The PDK used here is ASAP7 with modified .lib files: the timing, capacitance and power values were changed, while the .lef, .gds and wire RC files are unchanged. All results below are for the modified .lib, and differ from what the original PDK gives.

## config.mk

```make
export PLATFORM = asap7
export DESIGN_NAME = display_mux_7seg
export DESIGN_NICKNAME = d
export VERILOG_FILES = /design/src/rtl/display_mux_7seg.sv
export SDC_FILE = /design/constraint.sdc
export NUM_CORES = 1
export LEC_CHECK = 0
export BC_NLDM_LIB_FILES = /design/modified/asap7sc7p5t_AO_RVT_FF_nldm_211120.lib /design/modified/asap7sc7p5t_INVBUF_RVT_FF_nldm_220122.lib /design/modified/asap7sc7p5t_OA_RVT_FF_nldm_211120.lib /design/modified/asap7sc7p5t_SIMPLE_RVT_FF_nldm_211120.lib /design/modified/asap7sc7p5t_SEQ_RVT_FF_nldm_220123.lib
export BUFFER_PORTS_ARGS = -buffer_cell BUFx4_ASAP7_75t_R
export CAP_MARGIN = 0
export CORE_UTILIZATION = 53
export CORNER = BC
export CTS_CLUSTER_DIAMETER = 50
export CTS_CLUSTER_SIZE = 28
export DETAILED_ROUTE_END_ITERATION = 7
export GPL_ROUTABILITY_DRIVEN = 0
export MAX_ROUTING_LAYER = M5
export PLACE_DENSITY = 0.77
export SLEW_MARGIN = 20
export SYNTH_ARGS = -nofsm -noshare
export SYNTH_HDL_FRONTEND = slang
export SYNTH_SLANG_ARGS = --single-unit
```

## constraint.sdc

```tcl
# times in ps, capacitances in fF
create_clock -name clk -period 260 [get_ports clk]
set_clock_uncertainty 5 [all_clocks]
set_input_delay 0 -clock clk [delete_from_list [all_inputs] [get_ports clk]]
set_output_delay 0 -clock clk [all_outputs]
set_load 1 [all_outputs]
```

## src/rtl/display_mux_7seg.sv

```systemverilog
// ---------------------------------------------------------------------------
// display_mux_7seg
//
// Time-multiplexed driver for a 4-digit common-anode 7-segment display.
// Digit data, decimal points and the leading-zero request are captured into
// shadow registers on a load strobe. The scan shows only the shadow copy, so
// the pins never tear while the inputs change. Each digit slot starts with a
// blanking gap (all anodes off) and is followed by an on-time. Every output
// is registered.
//
// Parameters
//   REFRESH_DIV  clocks each digit is driven per slot       (>= 2)
//   BLANK_CYC    clocks all anodes are off before each slot (>= 1)
//
// Ports
//   clk      in   1  system clock, rising edge
//   reset    in   1  synchronous, active-high reset
//   load     in   1  strobe capturing d0..d3, dp_in, lz_en
//   d0..d3   in   4  BCD digits, d0 least significant
//   dp_in    in   4  decimal point request, bit k -> digit k
//   lz_en    in   1  leading-zero blanking request
//   disp_en  in   1  display enable, sampled every clock
//   an       out  4  active-low anode selects, bit k -> digit k
//   seg      out  7  active-low segments {g,f,e,d,c,b,a}
//   dp       out  1  active-low decimal point
// ---------------------------------------------------------------------------
module display_mux_7seg #(
  parameter int REFRESH_DIV = 50_000,
  parameter int BLANK_CYC   = 500
) (
  input  logic       clk,
  input  logic       reset,
  input  logic       load,
  input  logic [3:0] d0,
  input  logic [3:0] d1,
  input  logic [3:0] d2,
  input  logic [3:0] d3,
  input  logic [3:0] dp_in,
  input  logic       lz_en,
  input  logic       disp_en,
  output logic [3:0] an,
  output logic [6:0] seg,
  output logic       dp
);

  // Terminal counts of the phase counter, held at full counter width so the
  // comparison never truncates a large parameter value.
  localparam logic [31:0] GAP_LAST = 32'(BLANK_CYC - 1);
  localparam logic [31:0] ON_LAST  = 32'(REFRESH_DIV - 1);

  localparam logic [6:0] SEG_BLANK = 7'h7F;
  localparam logic [6:0] SEG_DASH  = 7'h3F;

  typedef enum logic {
    ST_GAP = 1'b0,
    ST_ON  = 1'b1
  } state_t;

  // BCD to active-low segment pattern; non-decimal codes show a dash.
  function automatic logic [6:0] bcd_to_seg(input logic [3:0] bcd);
    logic [6:0] pat;
    case (bcd)
      4'd0:    pat = 7'h40;
      4'd1:    pat = 7'h79;
      4'd2:    pat = 7'h24;
      4'd3:    pat = 7'h30;
      4'd4:    pat = 7'h19;
      4'd5:    pat = 7'h12;
      4'd6:    pat = 7'h02;
      4'd7:    pat = 7'h78;
      4'd8:    pat = 7'h00;
      4'd9:    pat = 7'h10;
      default: pat = SEG_DASH;
    endcase
    return pat;
  endfunction

  // Shadow registers
  logic [3:0][3:0] r_dig;
  logic [3:0]      r_dp_sh;
  logic            r_lz;
  logic            r_en;

  // Scan state
  state_t      r_state;
  state_t      w_state_nxt;
  logic [1:0]  r_slot;
  logic [1:0]  w_slot_nxt;
  logic [31:0] r_cnt;
  logic [31:0] w_cnt_nxt;

  // Output registers
  logic [3:0] r_an;
  logic [6:0] r_seg;
  logic       r_dp;

  // Digit selection and leading-zero logic
  logic [3:0] w_digit;
  logic       w_dp_sel;
  logic [3:0] w_blank;
  logic       w_drive;

  // ---- shadow capture: load is the only path from the inputs to display data
  always_ff @(posedge clk) begin
    if (reset) begin
      r_dig   <= '0;
      r_dp_sh <= '0;
      r_lz    <= 1'b0;
      r_en    <= 1'b0;
    end else begin
      // disp_en goes through one register so it reaches the pins with the
      // same one-clock latency as loaded data.
      r_en <= disp_en;
      if (load) begin
        r_dig   <= {d3, d2, d1, d0};
        r_dp_sh <= dp_in;
        r_lz    <= lz_en;
      end
    end
  end

  // ---- scan FSM: state register
  always_ff @(posedge clk) begin
    if (reset) begin
      r_state <= ST_GAP;
      r_slot  <= 2'd0;
      r_cnt   <= '0;
    end else begin
      r_state <= w_state_nxt;
      r_slot  <= w_slot_nxt;
      r_cnt   <= w_cnt_nxt;
    end
  end

  // ---- scan FSM: next state. The 2-bit slot wraps 3 -> 0 naturally, so the
  // frame closes without an extra cycle.
  always_comb begin
    w_state_nxt = r_state;
    w_slot_nxt  = r_slot;
    w_cnt_nxt   = r_cnt + 32'd1;
    case (r_state)
      ST_GAP: begin
        if (r_cnt == GAP_LAST) begin
          w_state_nxt = ST_ON;
          w_cnt_nxt   = '0;
        end
      end
      ST_ON: begin
        if (r_cnt == ON_LAST) begin
          w_state_nxt = ST_GAP;
          w_slot_nxt  = r_slot + 2'd1;
          w_cnt_nxt   = '0;
        end
      end
      default: begin
        w_state_nxt = ST_GAP;
        w_slot_nxt  = 2'd0;
        w_cnt_nxt   = '0;
      end
    endcase
  end

  // A digit is a leading zero when it and every more significant digit are
  // zero. Digit 0 always shows so a zero value never renders as all-dark.
  always_comb begin
    w_blank[3] = r_lz && (r_dig[3] == 4'd0);
    w_blank[2] = w_blank[3] && (r_dig[2] == 4'd0);
    w_blank[1] = w_blank[2] && (r_dig[1] == 4'd0);
    w_blank[0] = 1'b0;
  end

  assign w_digit  = r_dig[r_slot];
  assign w_dp_sel = r_dp_sh[r_slot];
  assign w_drive  = (r_state == ST_ON) && r_en;

  // ---- output register: one anode at most, decoded from the 2-bit slot
  always_ff @(posedge clk) begin
    if (reset) begin
      r_an  <= 4'b1111;
      r_seg <= SEG_BLANK;
      r_dp  <= 1'b1;
    end else if (w_drive) begin
      r_an  <= ~(4'b0001 << r_slot);
      r_seg <= w_blank[r_slot] ? SEG_BLANK : bcd_to_seg(w_digit);
      r_dp  <= ~w_dp_sel;
    end else begin
      r_an  <= 4'b1111;
      r_seg <= SEG_BLANK;
      r_dp  <= 1'b1;
    end
  end

  assign an  = r_an;
  assign seg = r_seg;
  assign dp  = r_dp;

endmodule

```

## asap7_excerpts/config.mk

```make
# Excerpt of asap7/config.mk
# A value set with ?= is a default, which the design's own settings replace.
export DONT_USE_CELLS          = *x1p*_ASAP7* *xp*_ASAP7*
export DONT_USE_CELLS          += SDF* ICG*
export IO_PLACER_H             ?= M4
export IO_PLACER_V             ?= M5
export MIN_ROUTING_LAYER       ?= M2
export MIN_CLK_ROUTING_LAYER   ?= M4
export MAX_ROUTING_LAYER       ?= M7
```

## asap7_excerpts/tech.lef

```lef
# Excerpt of asap7/lef/asap7_tech_1x_201209.lef
LAYER M1
  TYPE ROUTING ;
  DIRECTION VERTICAL ;
  PITCH 0.036 ;
  WIDTH 0.018 ;
END M1
LAYER M2
  TYPE ROUTING ;
  DIRECTION HORIZONTAL ;
  WIDTH 0.018 ;
  PITCH 0.045 0.036 ;
END M2
LAYER M3
  TYPE ROUTING ;
  DIRECTION VERTICAL ;
  PITCH 0.036 ;
  WIDTH 0.018 ;
END M3
LAYER M4
  TYPE ROUTING ;
  DIRECTION HORIZONTAL ;
  PITCH 0.048 ;
  WIDTH 0.024 ;
END M4
LAYER M5
  TYPE ROUTING ;
  DIRECTION VERTICAL ;
  PITCH 0.048 ;
  WIDTH 0.024 ;
END M5
LAYER M6
  TYPE ROUTING ;
  DIRECTION HORIZONTAL ;
  PITCH 0.064 ;
  WIDTH 0.032 ;
END M6
LAYER M7
  TYPE ROUTING ;
  DIRECTION VERTICAL ;
  PITCH 0.064 ;
  WIDTH 0.032 ;
  TYPE ROUTING ;
  DIRECTION VERTICAL ;
END M7
# Excerpt of asap7/lef/asap7sc7p5t_28_R_1x_220121a.lef
SITE asap7sc7p5t
  CLASS CORE ;
  SIZE 0.054 BY 0.270 ;
END asap7sc7p5t
```

## asap7_excerpts/setRC.tcl

```tcl
# Excerpt of asap7/setRC.tcl
# kohm/um and fF/um, for estimates until the routed wires are extracted.
set_layer_rc -layer M2 -resistance 4.62311E-02 -capacitance 1.84542E-01
set_layer_rc -layer M3 -resistance 3.63251E-02 -capacitance 1.53955E-01
set_layer_rc -layer M4 -resistance 2.03083E-02 -capacitance 1.89434E-01
set_layer_rc -layer M5 -resistance 1.93005E-02 -capacitance 1.71593E-01
set_layer_rc -layer M6 -resistance 1.18619E-02 -capacitance 1.76146E-01
set_layer_rc -layer M7 -resistance 1.25311E-02 -capacitance 1.47030E-01
set_wire_rc -signal -resistance 3.23151E-02 -capacitance 1.73323E-01
set_wire_rc -clock -resistance 5.13971E-02 -capacitance 1.44549E-01
```

## asap7_excerpts/modified/cells.lib

```liberty
/* modified .lib: these are not the original PDK's values */
/* Excerpt of the modified library that the flow read. It holds, for a selection of cell families,
   the type with the most instances after synthesis (run 1). Some cells of the worst setup path
   after layout (run 1) are included. Delay tables are given for some arcs of that path, cut to the
   rows and columns near its slews and loads. The other tables are samples, cut to their first index
   points. All files have the units and conditions of the first. Everything else is left out. */
/* /design/modified/asap7sc7p5t_AO_RVT_FF_nldm_211120.lib (modified) */
library (asap7sc7p5t_AO_RVT_FF_nldm_211120) {
  delay_model : table_lookup;
  capacitive_load_unit (1,ff);
  leakage_power_unit : "1pW";
  time_unit : "1ps";
  voltage_unit : "1V";
  nom_voltage : 0.77;
  lu_table_template (delay_template_7x7_x1) {
    variable_1 : input_net_transition;
    variable_2 : total_output_net_capacitance;
  }
  cell (AO21x1_ASAP7_75t_R) {
    area : 0.08748;
    leakage_power () {
      value : 58.2307;
    }
    pin (Y) {
      direction : output;
      function : "(A1 * A2) + (B)";
      timing () {
        related_pin : "A1";
        timing_sense : positive_unate;
        timing_type : combinational;
        cell_rise (delay_template_7x7_x1) {
          index_1 ("5, 10, 20");
          index_2 ("0.72, 1.44");
          values ( \
            "12.3055, 14.5756", \
            "13.1817, 15.4555", \
            "14.6324, 16.9478" \
          );
        }
      }
    }
    pin (A1) {
      direction : input;
      capacitance : 0.651008;
    }
    pin (A2) {
      direction : input;
      capacitance : 0.665882;
    }
    pin (B) {
      direction : input;
      capacitance : 0.666186;
    }
  }
}
/* /design/modified/asap7sc7p5t_INVBUF_RVT_FF_nldm_220122.lib (modified) */
library (asap7sc7p5t_INVBUF_RVT_FF_nldm_211120) {
  lu_table_template (delay_template_7x7_x1) {
    variable_1 : input_net_transition;
    variable_2 : total_output_net_capacitance;
  }
  cell (BUFx2_ASAP7_75t_R) {
    area : 0.0729;
    leakage_power () {
      value : 42.6195;
    }
    pin (Y) {
      direction : output;
      function : "A";
    }
    pin (A) {
      direction : input;
      capacitance : 0.496256;
    }
  }
  cell (BUFx3_ASAP7_75t_R) {
    area : 0.08748;
    pin (Y) {
      direction : output;
      function : "A";
      timing () {
        related_pin : "A";
        timing_sense : positive_unate;
        timing_type : combinational;
        cell_fall (delay_template_7x7_x1) {
          index_1 ("20, 40");
          index_2 ("1.44, 2.88");
          values ( \
            "16.3673, 17.9269", \
            "20.8132, 22.4977" \
          );
        }
      }
    }
    pin (A) {
      direction : input;
      capacitance : 0.596421;
    }
  }
  cell (INVx1_ASAP7_75t_R) {
    area : 0.04374;
    leakage_power () {
      value : 19.8959;
    }
    pin (Y) {
      direction : output;
      function : "!A";
      timing () {
        related_pin : "A";
        timing_sense : negative_unate;
        timing_type : combinational;
        cell_rise (delay_template_7x7_x1) {
          index_1 ("5, 10, 20");
          index_2 ("0.72, 1.44");
          values ( \
            "7.05284, 9.73459", \
            "9.05991, 12.0182", \
            "11.9003, 15.8298" \
          );
        }
      }
    }
    pin (A) {
      direction : input;
      capacitance : 0.635856;
    }
  }
}
/* /design/modified/asap7sc7p5t_OA_RVT_FF_nldm_211120.lib (modified) */
library (asap7sc7p5t_OA_RVT_FF_nldm_211120) {
  lu_table_template (delay_template_7x7_x1) {
    variable_1 : input_net_transition;
    variable_2 : total_output_net_capacitance;
  }
  power_lut_template (power_template_7x7_x1) {
    variable_1 : input_transition_time;
    variable_2 : total_output_net_capacitance;
  }
  cell (OA211x2_ASAP7_75t_R) {
    area : 0.11664;
    leakage_power () {
      value : 59.3298;
    }
    pin (Y) {
      direction : output;
      function : "(A1 * B * C) + (A2 * B * C)";
      timing () {
        related_pin : "A1";
        timing_sense : positive_unate;
        timing_type : combinational;
        cell_rise (delay_template_7x7_x1) {
          index_1 ("5, 10, 20");
          index_2 ("1.44, 2.88");
          values ( \
            "20.1334, 23.1332", \
            "21.6098, 24.5102", \
            "24.4526, 27.4233" \
          );
        }
      }
      internal_power () {
        related_pin : "C";
        when : "(!A1 * A2 * B)";
        rise_power (power_template_7x7_x1) {
          index_1 ("5, 10, 20");
          index_2 ("1.44, 2.88");
          values ( \
            "0.331363, 0.340026", \
            "0.32829, 0.33666", \
            "0.324476, 0.331547" \
          );
        }
      }
    }
    pin (A1) {
      direction : input;
      capacitance : 0.546578;
    }
    pin (A2) {
      direction : input;
      capacitance : 0.576123;
    }
    pin (B) {
      direction : input;
      capacitance : 0.441387;
    }
    pin (C) {
      direction : input;
      capacitance : 0.451734;
    }
  }
}
/* /design/modified/asap7sc7p5t_SIMPLE_RVT_FF_nldm_211120.lib (modified) */
library (asap7sc7p5t_SIMPLE_RVT_FF_nldm_250407) {
  lu_table_template (delay_template_7x7) {
    variable_1 : input_net_transition;
    variable_2 : total_output_net_capacitance;
  }
  power_lut_template (power_template_7x7) {
    variable_1 : input_transition_time;
    variable_2 : total_output_net_capacitance;
  }
  cell (AND2x2_ASAP7_75t_R) {
    area : 0.08748;
    cell_leakage_power : 67.6282;
    leakage_power () {
      value : 67.6282;
    }
    pin (Y) {
      direction : output;
      function : "(A * B)";
    }
    pin (A) {
      direction : input;
      capacitance : 0.667322;
    }
    pin (B) {
      direction : input;
      capacitance : 0.680873;
    }
  }
  cell (AND3x2_ASAP7_75t_R) {
    area : 0.10206;
    pin (Y) {
      direction : output;
      function : "(A * B * C)";
      timing () {
        related_pin : "B";
        timing_sense : positive_unate;
        timing_type : combinational;
        cell_fall (delay_template_7x7) {
          index_1 ("10, 20");
          index_2 ("1.44, 2.88");
          values ( \
            "16.0999, 18.4928", \
            "19.5945, 22.0061" \
          );
        }
      }
    }
    pin (A) {
      direction : input;
      capacitance : 0.771869;
    }
    pin (B) {
      direction : input;
      capacitance : 0.722555;
    }
    pin (C) {
      direction : input;
      capacitance : 0.761711;
    }
  }
  cell (NAND2x1_ASAP7_75t_R) {
    area : 0.08748;
    cell_leakage_power : 59.8787;
    leakage_power () {
      value : 59.8787;
    }
    pin (Y) {
      direction : output;
      function : "(!A) + (!B)";
      timing () {
        related_pin : "A";
        timing_sense : negative_unate;
        timing_type : combinational;
        cell_rise (delay_template_7x7) {
          index_1 ("5, 10");
          index_2 ("0.72, 1.44, 2.88");
          values ( \
            "9.69368, 12.1965, 17.0616", \
            "11.7425, 14.2603, 19.1585" \
          );
        }
      }
      internal_power () {
        related_pin : "B";
        rise_power (power_template_7x7) {
          index_1 ("5, 10");
          index_2 ("0.72, 1.44");
          values ( \
            "0.347049, 0.379437", \
            "0.316529, 0.344629" \
          );
        }
      }
    }
    pin (A) {
      direction : input;
      capacitance : 1.01424;
    }
    pin (B) {
      direction : input;
      capacitance : 1.01572;
    }
  }
  cell (NOR2x1_ASAP7_75t_R) {
    area : 0.08748;
    cell_leakage_power : 48.1665;
    leakage_power () {
      value : 48.1665;
    }
    pin (Y) {
      direction : output;
      function : "(!A * !B)";
      timing () {
        related_pin : "A";
        timing_sense : negative_unate;
        timing_type : combinational;
        cell_rise (delay_template_7x7) {
          index_1 ("5, 10, 20");
          index_2 ("0.72, 1.44");
          values ( \
            "7.41358, 9.47765", \
            "8.74522, 10.8752", \
            "10.4608, 13.0003" \
          );
        }
      }
    }
    pin (A) {
      direction : input;
      capacitance : 1.34001;
    }
    pin (B) {
      direction : input;
      capacitance : 1.35815;
    }
  }
  cell (OR3x1_ASAP7_75t_R) {
    area : 0.08748;
    cell_leakage_power : 69.1664;
    leakage_power () {
      value : 69.1664;
    }
    pin (Y) {
      direction : output;
      function : "(A) + (B) + (C)";
      timing () {
        related_pin : "C";
        timing_sense : positive_unate;
        timing_type : combinational;
        cell_fall (delay_template_7x7) {
          index_1 ("20, 40, 80");
          index_2 ("0.72, 1.44");
          values ( \
            "34.3962, 38.3298", \
            "38.3249, 42.3883", \
            "44.458, 48.6876" \
          );
        }
      }
    }
    pin (A) {
      direction : input;
      capacitance : 0.594862;
    }
    pin (B) {
      direction : input;
      capacitance : 0.558;
    }
    pin (C) {
      direction : input;
      capacitance : 0.588104;
    }
  }
  cell (OR4x2_ASAP7_75t_R) {
    area : 0.11664;
    pin (Y) {
      direction : output;
      function : "(A) + (B) + (C) + (D)";
      timing () {
        related_pin : "B";
        timing_sense : positive_unate;
        timing_type : combinational;
        cell_fall (delay_template_7x7) {
          index_1 ("5, 10");
          index_2 ("1.44, 2.88, 5.76");
          values ( \
            "46.0024, 51.0521, 59.1355", \
            "47.4719, 52.5185, 60.5979" \
          );
        }
      }
    }
    pin (A) {
      direction : input;
      capacitance : 0.597827;
    }
    pin (B) {
      direction : input;
      capacitance : 0.558713;
    }
    pin (C) {
      direction : input;
      capacitance : 0.556632;
    }
    pin (D) {
      direction : input;
      capacitance : 0.573041;
    }
  }
  cell (OR5x1_ASAP7_75t_R) {
    area : 0.11664;
    pin (Y) {
      direction : output;
      function : "(A) + (B) + (C) + (D) + (E)";
      timing () {
        related_pin : "E";
        timing_sense : positive_unate;
        timing_type : combinational;
        cell_fall (delay_template_7x7) {
          index_1 ("10, 20, 40");
          index_2 ("0.72, 1.44, 2.88, 5.76");
          values ( \
            "49.8096, 54.6871, 62.6373, 75.7189", \
            "52.0494, 56.9307, 64.8699, 77.9319", \
            "55.711, 60.6152, 68.5625, 81.6731" \
          );
        }
      }
    }
    pin (A) {
      direction : input;
      capacitance : 0.516279;
    }
    pin (B) {
      direction : input;
      capacitance : 0.475455;
    }
    pin (C) {
      direction : input;
      capacitance : 0.473631;
    }
    pin (D) {
      direction : input;
      capacitance : 0.474001;
    }
    pin (E) {
      direction : input;
      capacitance : 0.511101;
    }
  }
  cell (XOR2x2_ASAP7_75t_R) {
    area : 0.16038;
    cell_leakage_power : 116.713;
    leakage_power () {
      value : 116.713;
    }
    pin (Y) {
      direction : output;
      function : "(A * !B) + (!A * B)";
      timing () {
        related_pin : "A";
        timing_sense : non_unate;
        timing_type : combinational;
        cell_rise (delay_template_7x7) {
          index_1 ("5, 10, 20");
          index_2 ("1.44, 2.88");
          values ( \
            "21.8279, 24.2709", \
            "23.2145, 25.6613", \
            "25.6259, 28.0747" \
          );
        }
      }
    }
    pin (A) {
      direction : input;
      capacitance : 0.926118;
    }
    pin (B) {
      direction : input;
      capacitance : 1.00602;
    }
  }
}
/* /design/modified/asap7sc7p5t_SEQ_RVT_FF_nldm_220123.lib (modified) */
library (asap7sc7p5t_SEQ_RVT_FF_nldm_220123) {
  lu_table_template (delay_template_7x7) {
    variable_1 : input_net_transition;
    variable_2 : total_output_net_capacitance;
  }
  power_lut_template (passive_power_template_7x1) {
    variable_1 : input_transition_time;
  }
  cell (DFFHQNx1_ASAP7_75t_R) {
    area : 0.2916;
    leakage_power () {
      value : 134.121;
    }
    pin (QN) {
      direction : output;
      function : "IQN";
      timing () {
        related_pin : "CLK";
        timing_sense : non_unate;
        timing_type : rising_edge;
        cell_fall (delay_template_7x7) {
          index_1 ("20, 40, 80");
          index_2 ("0.72, 1.44, 2.88");
          values ( \
            "45.2116, 49.641, 56.7981", \
            "50.0876, 54.5033, 61.6588", \
            "56.4994, 60.919, 68.0704" \
          );
        }
      }
    }
    pin (CLK) {
      direction : input;
      capacitance : 0.50635;
      internal_power () {
        when : "(!D * !QN)";
        fall_power (passive_power_template_7x1) {
          index_1 ("5, 10");
          values ( \
            "0.839429, 0.832653" \
          );
        }
      }
    }
    pin (D) {
      direction : input;
      capacitance : 0.602709;
    }
    ff (IQN,IQNN) {
      clocked_on : "CLK";
      next_state : "!D";
    }
  }
}
```

(results with the modified .lib)
[The excerpt's cells in the synthesized netlist (run 1)]
Instances and area
  DFFHQNx1: count 69, area 20.120 um^2
  NAND2x1: count 38, area 3.324 um^2
  OA211x2: count 26, area 3.033 um^2
  OR3x1: count 25, area 2.187 um^2
  INVx1: count 22, area 0.962 um^2
  BUFx2: count 21, area 1.531 um^2
  AND2x2: count 18, area 1.575 um^2
  AO21x1: count 12, area 1.050 um^2
  NOR2x1: count 8, area 0.700 um^2
  XOR2x2: count 4, area 0.642 um^2
  AND3x2: count 3, area 0.306 um^2
  BUFx3: count 3, area 0.262 um^2
  OR4x2: count 2, area 0.233 um^2
  OR5x1: count 2, area 0.233 um^2
  types not in the excerpt (17): count 96, area 11.781 um^2
  all cells: count 349, area 47.939 um^2

[Cell delays on the worst setup path of the routed design (run 1)]
With extracted wires. A load is pins plus wire; the timer also models wire resistance, so a delay can differ from the table's value at that load.
Start of the path
  path type: flip-flop to flip-flop
  launch clock arrival: 42.7 ps
Arc by arc
  DFFHQNx1: arc CLK->QN, edge in and out rise->fall, wire delay to the input 0.0 ps, input transition 24.9 ps, output load 1.25 fF, cell delay 49.6 ps
  OR5x1: arc E->Y, edge in and out fall->fall, wire delay to the input 0.1 ps, input transition 20.0 ps, output load 1.52 fF, cell delay 57.3 ps
  OR3x1: arc A->Y, edge in and out fall->fall, wire delay to the input 0.1 ps, input transition 24.3 ps, output load 2.42 fF, cell delay 43.7 ps
  BUFx3: arc A->Y, edge in and out fall->fall, wire delay to the input 0.4 ps, input transition 27.5 ps, output load 2.08 fF, cell delay 18.7 ps
  OR4x2: arc B->Y, edge in and out fall->fall, wire delay to the input 0.1 ps, input transition 7.4 ps, output load 2.60 fF, cell delay 50.7 ps
  OR3x1: arc C->Y, edge in and out fall->fall, wire delay to the input 0.1 ps, input transition 23.6 ps, output load 0.89 fF, cell delay 36.0 ps
  AND3x2: arc B->Y, edge in and out fall->fall, wire delay to the input 0.1 ps, input transition 15.1 ps, output load 0.64 fF, cell delay 16.5 ps
End of the path
  arrival: 316.4 ps
  required time: 298.9 ps
  slack: -17.4 ps

(results with the modified .lib)
==> metrics.txt, run 1 <==
# TYPE chip_impl_metric gauge
chip_impl_info{name="run_status",value="complete, but fails checks"} 1
chip_impl_info{name="failed_checks",value="negative setup slack"} 1
chip_impl_info{name="critPathLaunchType",value="flip-flop"} 1
chip_impl_metric{name="antennaDiodeCount",unit=""} 0
chip_impl_metric{name="tritoncts.num_buffers",unit=""} 9
chip_impl_metric{name="intPower",unit="W"} 0.000651
chip_impl_info{name="layout.cells.most_common_list",value="80 x BUFx2_ASAP7_75t_R, 69 x DFFHQNx1_ASAP7_75t_R, 55 x BUFx3_ASAP7_75t_R, 38 x NAND2x1_ASAP7_75t_R, 36 x BUFx4_ASAP7_75t_R"} 1
chip_impl_info{name="hold_path.class",value="in2reg"} 1
chip_impl_info{name="timing.setup.critical_path_class",value="reg2reg"} 1
chip_impl_metric{name="pwr-share-clk",unit=""} 0.279
chip_impl_metric{name="worst_ep_required_time",unit="ps"} 299
chip_impl_metric{name="maximum_level_of_the_cts_h_tree",unit=""} 3
chip_impl_metric{name="slew_headroom",unit=""} 0.746
chip_impl_metric{name="power_frac_seq",unit=""} 0.564
chip_impl_metric{name="synth-warning-count",unit=""} 1
chip_impl_metric{name="timing.hold.ws",unit="ps"} 5.31
chip_impl_metric{name="routedWlPerCell",unit="microns"} 1.64
chip_impl_metric{name="post_synth_xor_area_fraction",unit=""} 0.0234
chip_impl_metric{name="dr.first_iter.drc_count",unit=""} 82
chip_impl_info{name="layout.cells.most_common",value="BUFx2_ASAP7_75t_R"} 1
chip_impl_metric{name="dieArea",unit="sq um"} 132
chip_impl_metric{name="wl",unit="microns"} 937
chip_impl_metric{name="synth.top_cell.area_share",unit=""} 0.420
chip_impl_metric{name="timing.final.ws_setup",unit="ps"} -17.4
chip_impl_metric{name="clockBufferDepth",unit=""} 2
chip_impl_metric{name="wire_length_of_the_first_global_routing_pass",unit="microns"} 1570
chip_impl_info{name="synth.area.top_cells",value="DFFHQNx1_ASAP7_75t_R 42%, NAND2x1_ASAP7_75t_R 6.9%, OA211x2_ASAP7_75t_R 6.3%"} 1
chip_impl_metric{name="max-vdd-ir-drop",unit="mV"} 5.26
chip_impl_metric{name="layout_worst_path_cycle_share",unit=""} 1.07
chip_impl_metric{name="p_sw",unit="W"} 0.000198
chip_impl_info{name="tritoncts_clock_tree",value="done"} 1
chip_impl_metric{name="core.rowCount",unit=""} 34
chip_impl_metric{name="synth_area_per_cell",unit="sq um"} 0.137
chip_impl_metric{name="final_count_of_pins_violating_max_slew",unit=""} 0
chip_impl_metric{name="pwr_density_cell",unit="nW/um^2"} 13400
chip_impl_metric{name="cts.sink_count",unit=""} 69
chip_impl_metric{name="antenna_violating_nets_post_route",unit=""} 0
chip_impl_metric{name="detail_route.drc_violations",unit=""} 0
chip_impl_metric{name="yosys.cell_types.count",unit=""} 31
chip_impl_metric{name="worst_ep_arrival_time",unit="ps"} 316
chip_impl_metric{name="synth-seq-cells",unit=""} 69
chip_impl_metric{name="grt_start_max_net_pins",unit=""} 43
chip_impl_metric{name="report.final.setup_viol",unit=""} 13
chip_impl_metric{name="instances_no_fill",unit=""} 573
chip_impl_metric{name="synth_compound_gate_area_share",unit=""} 0.224
chip_impl_metric{name="first_pass_iters",unit=""} 4
chip_impl_metric{name="drive_above_1_share",unit=""} 0.511
chip_impl_metric{name="number_of_global_route_vias_before_repair",unit=""} 3578
chip_impl_metric{name="initial_utilization",unit=""} 0.553
chip_impl_info{name="setup.worst_path.end_class",value="flip-flop"} 1
chip_impl_metric{name="buffer_ports.inserted",unit=""} 36
chip_impl_metric{name="die-width",unit="microns"} 11.5
chip_impl_metric{name="top_level_ports",unit=""} 37
chip_impl_metric{name="synthesis.area",unit="sq um"} 47.9
chip_impl_metric{name="path_clk_slew",unit="ps"} 28
chip_impl_metric{name="comb_power_share",unit=""} 0.157
chip_impl_metric{name="tightest_slew",unit="ps"} 81.4
chip_impl_metric{name="insertion_delay_of_the_later_clocked_pin_in_the_worst_skew_pair",unit="ps"} 44
chip_impl_metric{name="synth.net_count",unit=""} 374
chip_impl_metric{name="groute.usage.overall",unit=""} 0.117
chip_impl_metric{name="final_nets",unit=""} 525
chip_impl_metric{name="post_synth_and_or_nand_nor_area_fraction",unit=""} 0.272
chip_impl_metric{name="synth-seq-area-share",unit=""} 0.420
chip_impl_metric{name="post_drt_via_cell_ratio",unit=""} 6.46
chip_impl_metric{name="max_cap_violations",unit=""} 0
chip_impl_metric{name="path_max_fanout",unit=""} 3
chip_impl_metric{name="sw_frac_of_total",unit=""} 0.233
chip_impl_info{name="synth_comb_area_leader",value="simple AND/OR/NAND/NOR gates"} 1
chip_impl_metric{name="placedCellCount",unit=""} 477
chip_impl_metric{name="timing_hold_violations_final",unit=""} 0
chip_impl_metric{name="layout_min_cycle_time",unit="ps"} 277
chip_impl_metric{name="synth_fa_ha_area_frac",unit=""} 0
chip_impl_info{name="root_buffer",value="BUFx2_ASAP7_75t_R"} 1
chip_impl_metric{name="finish.utilization",unit=""} 0.729
chip_impl_metric{name="total_leakage_power",unit="nW"} 30.8
chip_impl_metric{name="synthesis.instances",unit=""} 349
chip_impl_metric{name="overflow",unit=""} 0
chip_impl_metric{name="area_growth_syn_to_layout",unit="%"} 32.0
chip_impl_info{name="rsz0062_at_grt",value="true"} 1
chip_impl_metric{name="fp.coreArea",unit="sq um"} 86.8
chip_impl_metric{name="hpwl",unit="microns"} 598
chip_impl_info{name="synth_top_area_cell",value="DFFHQNx1_ASAP7_75t_R"} 1
chip_impl_metric{name="fillerInstances",unit=""} 412
chip_impl_metric{name="vias",unit=""} 3699
chip_impl_metric{name="chipHeight",unit="microns"} 11.5
chip_impl_metric{name="fmax",unit="MHz"} 3600
[worst paths after layout]
kind                        start                   end  slack (ps)  cells past startpoint
max          r_cnt[15]$_SDFF_PP0_  r_cnt[31]$_SDFF_PP0_         -17                      6
min                         lz_en     r_lz$_SDFFE_PP0P_           5                      5
max reg2reg  r_cnt[15]$_SDFF_PP0_  r_cnt[31]$_SDFF_PP0_         -17                      6
min reg2reg  r_cnt[28]$_SDFF_PP0_  r_cnt[28]$_SDFF_PP0_          41                      1
[Yosys cell counts]
| master | number |
|---|---|
| AND3x1_ASAP7_75t_R | 14 |
| AND4x1_ASAP7_75t_R | 8 |
| OA211x2_ASAP7_75t_R | 26 |
| AOI21x1_ASAP7_75t_R | 10 |
| XOR2x2_ASAP7_75t_R | 4 |
| AND3x2_ASAP7_75t_R | 3 |
| INVx1_ASAP7_75t_R | 22 |
| AND2x2_ASAP7_75t_R | 18 |
| BUFx3_ASAP7_75t_R | 3 |
| OA21x2_ASAP7_75t_R | 2 |
| BUFx6f_ASAP7_75t_R | 1 |
| NAND3x1_ASAP7_75t_R | 1 |
| OR3x1_ASAP7_75t_R | 25 |
| OR4x2_ASAP7_75t_R | 2 |
| AO211x2_ASAP7_75t_R | 7 |
| AND5x1_ASAP7_75t_R | 8 |
| NAND2x1_ASAP7_75t_R | 38 |
| OR3x2_ASAP7_75t_R | 1 |
| NOR3x1_ASAP7_75t_R | 1 |
| DFFHQNx1_ASAP7_75t_R | 69 |
| BUFx2_ASAP7_75t_R | 21 |
| AO221x1_ASAP7_75t_R | 2 |
| OR5x1_ASAP7_75t_R | 2 |
| NOR2x1_ASAP7_75t_R | 8 |
| AO21x1_ASAP7_75t_R | 12 |
| OAI21x1_ASAP7_75t_R | 18 |
| OR4x1_ASAP7_75t_R | 3 |
| OR2x2_ASAP7_75t_R | 9 |
| AOI211x1_ASAP7_75t_R | 5 |
| AO22x1_ASAP7_75t_R | 3 |
| XNOR2x2_ASAP7_75t_R | 3 |
[state kept, by name, indices dropped and copies added, names as in the netlist]
register / flops
r_en: 1
r_cnt: 32
r_dp_sh: 4
dp: 1
an: 4
r_dig: 16
r_slot: 2
r_state: 1
seg: 7
r_lz: 1
[what timing repair did]
item,in CTS,in global routing
hold buffers,71,0
gates resized for setup,2,0
setup buffers,5,4
pin swaps,10,11
endpoints found under the hold margin,36,0
setup endpoints to repair,13,17
[stage by stage]
step                setup WS (ps)  setup TNS [ps]  area [sq um]  total power, W
finish                      -17.4            -118          63.3        0.000849
global route                -22.5            -198          63.3        0.000866
CTS                         -14.3           -86.4          62.9        0.000844
detailed placement          -20.2            -134          56.1        0.000594
global placement            -14.6           -74.5          56.1        0.000593
floorplan                   -35.6            -433          48.0        0.000569
[cells by family after synthesis]
| group | after synthesis |
|---|---|
| AOI/OAI and AO/OA | 85 |
| buffers and inverters | 47 |
| xor gates and xnor gates | 7 |
| and+or+nand+nor | 141 |
| DFF | 69 |
[layout make-up]
type | instances | area [sq um] | share of cell area
inverter | 22 | 0.962 | 0.0152
tap | 68 | 1.98 | 0.0313
multi-input combinational | 233 | 24.9 | 0.394
clock inverter | 7 | 0.496 | 0.00784
timing repair buffer | 165 | 14.1 | 0.223
clock buffer | 9 | 0.656 | 0.0104
sequential | 69 | 20.1 | 0.318
[worst max-delay path: stages, from the launching register on]
cell and delay [ps]:
DFFHQNx1_ASAP7_75t_R 50, OR5x1_ASAP7_75t_R 57, OR3x1_ASAP7_75t_R 44, BUFx3_ASAP7_75t_R 19, OR4x2_ASAP7_75t_R 51, OR3x1_ASAP7_75t_R 36
AND3x2_ASAP7_75t_R 17
[layer usage]
layer	global-route usage	vias up	wire, microns
M1	-	1536	-
M2	0.193	1958	361
M3	0.190	176	487
M4	0.0200	29	60
M5	0.0303	0	27
M6	-	0	0
M7	-	-	0
[power by group through the flow]
| stage | Combinational, W | Sequential [W] | Clock [W] |
|---|---|---|---|
| 4_1_cts | 0.000131 | 0.000478 | 0.000235 |
| 2_1_floorplan | 0.0000722 | 0.000497 | 0 |
| 3_3_place_gp | 0.0000968 | 0.000496 | 0 |
| 6_report | 0.000133 | 0.000479 | 0.000237 |
| 3_5_place_dp | 0.0000979 | 0.000497 | 0 |
| 5_1_grt | 0.000138 | 0.000479 | 0.000249 |
(Power assumes the default switching activity.)
==> run 2, diff against run 1 <==
--- a/config.mk
+++ b/config.mk
@@ -6,16 +6,17 @@
 export NUM_CORES = 1
 export LEC_CHECK = 0
 export BC_NLDM_LIB_FILES = /design/modified/asap7sc7p5t_AO_RVT_FF_nldm_211120.lib /design/modified/asap7sc7p5t_INVBUF_RVT_FF_nldm_220122.lib /design/modified/asap7sc7p5t_OA_RVT_FF_nldm_211120.lib /design/modified/asap7sc7p5t_SIMPLE_RVT_FF_nldm_211120.lib /design/modified/asap7sc7p5t_SEQ_RVT_FF_nldm_220123.lib
-export BUFFER_PORTS_ARGS = -buffer_cell BUFx4_ASAP7_75t_R
 export CAP_MARGIN = 0
-export CORE_UTILIZATION = 53
+export CORE_MARGIN = 1.5
+export CORE_UTILIZATION = 55
 export CORNER = BC
 export CTS_CLUSTER_DIAMETER = 50
 export CTS_CLUSTER_SIZE = 28
 export DETAILED_ROUTE_END_ITERATION = 7
+export DONT_BUFFER_PORTS = 1
 export GPL_ROUTABILITY_DRIVEN = 0
 export MAX_ROUTING_LAYER = M5
-export PLACE_DENSITY = 0.77
+export PLACE_DENSITY = 0.76
 export SLEW_MARGIN = 20
 export SYNTH_ARGS = -nofsm -noshare
 export SYNTH_HDL_FRONTEND = slang
(results with the modified .lib)
==> metrics.txt, run 2 (same netlist as run 1, synthesis figures left out) <==
# TYPE chip_impl_metric gauge
chip_impl_info{name="hold_path.class",value="in2reg"} 1
chip_impl_metric{name="path_max_fanout",unit=""} 4
chip_impl_metric{name="antenna_violating_nets_post_route",unit=""} 0
chip_impl_info{name="critPathLaunch",value="r_cnt[15]$_SDFF_PP0_"} 1
chip_impl_metric{name="p_sw",unit="W"} 0.000209
chip_impl_metric{name="timing.final.ws_setup",unit="ps"} -17.8
chip_impl_metric{name="largest_register_ff_count",unit=""} 32
chip_impl_info{name="layout.cells.most_common",value="BUFx2_ASAP7_75t_R"} 1
chip_impl_metric{name="intPower",unit="W"} 0.000668
chip_impl_metric{name="layout_worst_path_cycle_share",unit=""} 1.07
chip_impl_metric{name="insertion_delay_of_the_later_clocked_pin_in_the_worst_skew_pair",unit="ps"} 46
chip_impl_info{name="cp_slowest_cell",value="OR5x1_ASAP7_75t_R"} 1
chip_impl_metric{name="path_clk_slew",unit="ps"} 25
chip_impl_metric{name="final_count_of_pins_violating_max_slew",unit=""} 0
chip_impl_metric{name="drive_above_1_share",unit=""} 0.523
chip_impl_metric{name="fp.coreArea",unit="sq um"} 85.3
chip_impl_metric{name="initial_utilization",unit=""} 0.562
chip_impl_info{name="root_buffer",value="BUFx2_ASAP7_75t_R"} 1
chip_impl_metric{name="max_cap_violations",unit=""} 0
chip_impl_metric{name="tritoncts.num_buffers",unit=""} 9
chip_impl_metric{name="layout_min_cycle_time",unit="ps"} 278
chip_impl_metric{name="globalRoutem4Util",unit=""} 0.0211
chip_impl_metric{name="chipHeight",unit="microns"} 12.3
chip_impl_metric{name="global_routing_m3_resource_utilization",unit=""} 0.191
chip_impl_metric{name="placed_cell_area",unit="sq um"} 52.2
chip_impl_metric{name="timing_hold_violations_final",unit=""} 0
chip_impl_metric{name="post-route-cell-area",unit="sq um"} 63.5
chip_impl_info{name="cp_common_cell",value="OR3x1_ASAP7_75t_R"} 1
chip_impl_metric{name="tns",unit="ps"} -131
chip_impl_metric{name="pwr-share-clk",unit=""} 0.288
chip_impl_metric{name="max-vdd-ir-drop",unit="mV"} 4.49
chip_impl_metric{name="grt_start_max_net_pins",unit=""} 41
chip_impl_info{name="timing.critical_path.cells",value="OR5x1 > OR3x1 > BUFx3 > OR4x2 > OR3x1 > AND3x2"} 1
chip_impl_metric{name="tightest_slew",unit="ps"} 132
chip_impl_metric{name="routedWlPerCell",unit="microns"} 1.98
chip_impl_info{name="r2r-end",value="r_cnt[31]$_SDFF_PP0_"} 1
chip_impl_metric{name="total_design_power",unit="W"} 0.000877
chip_impl_info{name="layout.cells.most_common_list",value="133 x BUFx2_ASAP7_75t_R, 69 x DFFHQNx1_ASAP7_75t_R, 52 x BUFx3_ASAP7_75t_R, 38 x NAND2x1_ASAP7_75t_R, 26 x OA211x2_ASAP7_75t_R"} 1
chip_impl_metric{name="area_growth_syn_to_layout",unit="%"} 32.4
chip_impl_info{name="tritoncts_clock_tree",value="done"} 1
chip_impl_metric{name="vias",unit=""} 3996
chip_impl_info{name="run_status",value="complete, but fails checks"} 1
chip_impl_metric{name="clockBufferDepth",unit=""} 2
chip_impl_metric{name="report.final.setup_viol",unit=""} 14
chip_impl_metric{name="hpwl",unit="microns"} 599
chip_impl_metric{name="wl",unit="microns"} 1160
chip_impl_metric{name="maximum_level_of_the_cts_h_tree",unit=""} 3
chip_impl_metric{name="setup_slack_of_the_most_critical_reg_to_reg_path",unit="ps"} -18
chip_impl_metric{name="detail_route.drc_violations",unit=""} 0
chip_impl_metric{name="antennaDiodeCount",unit=""} 0
chip_impl_info{name="setup.worst_path.end",value="r_cnt[31]$_SDFF_PP0_"} 1
chip_impl_metric{name="top_level_ports",unit=""} 37
chip_impl_metric{name="worst_ep_required_time",unit="ps"} 300
chip_impl_info{name="critPathLaunchType",value="flip-flop"} 1
chip_impl_metric{name="buffer_ports.inserted",unit=""} 0
chip_impl_info{name="rsz0062_at_grt",value="true"} 1
chip_impl_metric{name="slew_headroom",unit=""} 0.587
chip_impl_metric{name="cts.sink_count",unit=""} 69
chip_impl_metric{name="comb_power_share",unit=""} 0.165
chip_impl_metric{name="sw_frac_of_total",unit=""} 0.238
chip_impl_info{name="top_register_by_number_of_flip_flops",value="r_cnt"} 1
chip_impl_metric{name="die-width",unit="microns"} 12.3
chip_impl_metric{name="final_nets",unit=""} 540
chip_impl_metric{name="dr.first_iter.drc_count",unit=""} 115
chip_impl_metric{name="groute.usage.overall",unit=""} 0.114
chip_impl_info{name="setup.worst_path.end_class",value="flip-flop"} 1
chip_impl_metric{name="number_of_global_route_vias_before_repair",unit=""} 3705
chip_impl_metric{name="fmax",unit="MHz"} 3600
chip_impl_metric{name="core.rowCount",unit=""} 34
chip_impl_metric{name="dieArea",unit="sq um"} 152
chip_impl_metric{name="critical_path.max_stage_delay",unit="ps"} 56
chip_impl_metric{name="first_pass_iters",unit=""} 4
chip_impl_metric{name="worst_ep_arrival_time",unit="ps"} 318
chip_impl_info{name="grt.busiest_layer",value="M3"} 1
chip_impl_info{name="failed_checks",value="negative setup slack"} 1
chip_impl_metric{name="wire_length_of_the_first_global_routing_pass",unit="microns"} 1720
chip_impl_metric{name="pwr_density_cell",unit="nW/um^2"} 13800
chip_impl_metric{name="overflow",unit=""} 0
chip_impl_metric{name="reg2reg_depth",unit=""} 6
chip_impl_info{name="critical_path.reg2reg.startpoint",value="r_cnt[15]$_SDFF_PP0_"} 1
chip_impl_info{name="timing.setup.critical_path_class",value="reg2reg"} 1
chip_impl_metric{name="total_leakage_power",unit="nW"} 30.1
chip_impl_metric{name="post_drt_via_cell_ratio",unit=""} 6.80
chip_impl_metric{name="dp_worst_setup_slack",unit="ps"} -15.3
chip_impl_metric{name="power_frac_seq",unit=""} 0.547
chip_impl_metric{name="global_route.usage.m2",unit=""} 0.178
## run 2: per-layer routing
| metal | vias to the layer above | wire, microns |
|---|---|---|
| M1 | 1566 | - |
| M2 | 2105 | 377 |
| M3 | 288 | 645 |
| M4 | 37 | 107 |
| M5 | 0 | 33 |
| M6 | 0 | 0 |
| M7 | - | 0 |
## run 2: how the worst min path moves through the flow
stage	cells past startpoint	slack, ps	end	start
CTS	3	-23	r_dig[11]$_SDFFE_PP0P_	d2[3]
finish	6	6	r_en$_SDFF_PP0_	disp_en
detailed placement	1	-10	r_state$_SDFF_PP0_	reset
global placement	1	-11	r_state$_SDFF_PP0_	reset
floorplan	1	-3	r_en$_SDFF_PP0_	disp_en
global route	6	5	r_en$_SDFF_PP0_	disp_en
## run 2: final cells by class
cell class	instances	area, sq um
clock buffer	10	0.773
clock inverter	6	0.452
fill	353	21.8
inverter	22	0.962
multi-input combinational	233	25.0
sequential	69	20.1
tap	68	1.98
timing repair buffer	180	14.2
## run 2: critical path, delay by kind of cell, from the launching register on
family | cells | cell delay, ps
buffers and inverters | 1 | 20
DFF | 1 | 49
and+or+nand+nor | 5 | 204
## run 2: stage by stage
stage               utilization  instances  hold slack [ps]
CTS                       0.720        562            -22.9
finish                    0.745        588             6.14
detailed placement        0.613        439            -10.4
global route              0.745        588             4.88
global placement          0.613        439            -10.7
floorplan                     -        349            -3.49
## run 2: timing repair
item                                   CTS  global route
resized for setup                        1             4
hold buffers                           103            21
endpoints found under the hold margin   40             7
setup buffers                            4             5
pin swaps                                9            10
setup endpoints to repair               11            16
## run 2: power by group through the flow
| stage | Sequential (W) | Combinational [W] | Clock (W) |
|---|---|---|---|
| after CTS | 0.000478 | 0.000128 | 0.000248 |
| after global placement | 0.000496 | 0.0000780 | 0 |
| after detailed placement | 0.000497 | 0.0000788 | 0 |
| after global routing | 0.000480 | 0.000149 | 0.000264 |
| after floorplan | 0.000497 | 0.0000722 | 0 |
| final | 0.000479 | 0.000145 | 0.000253 |
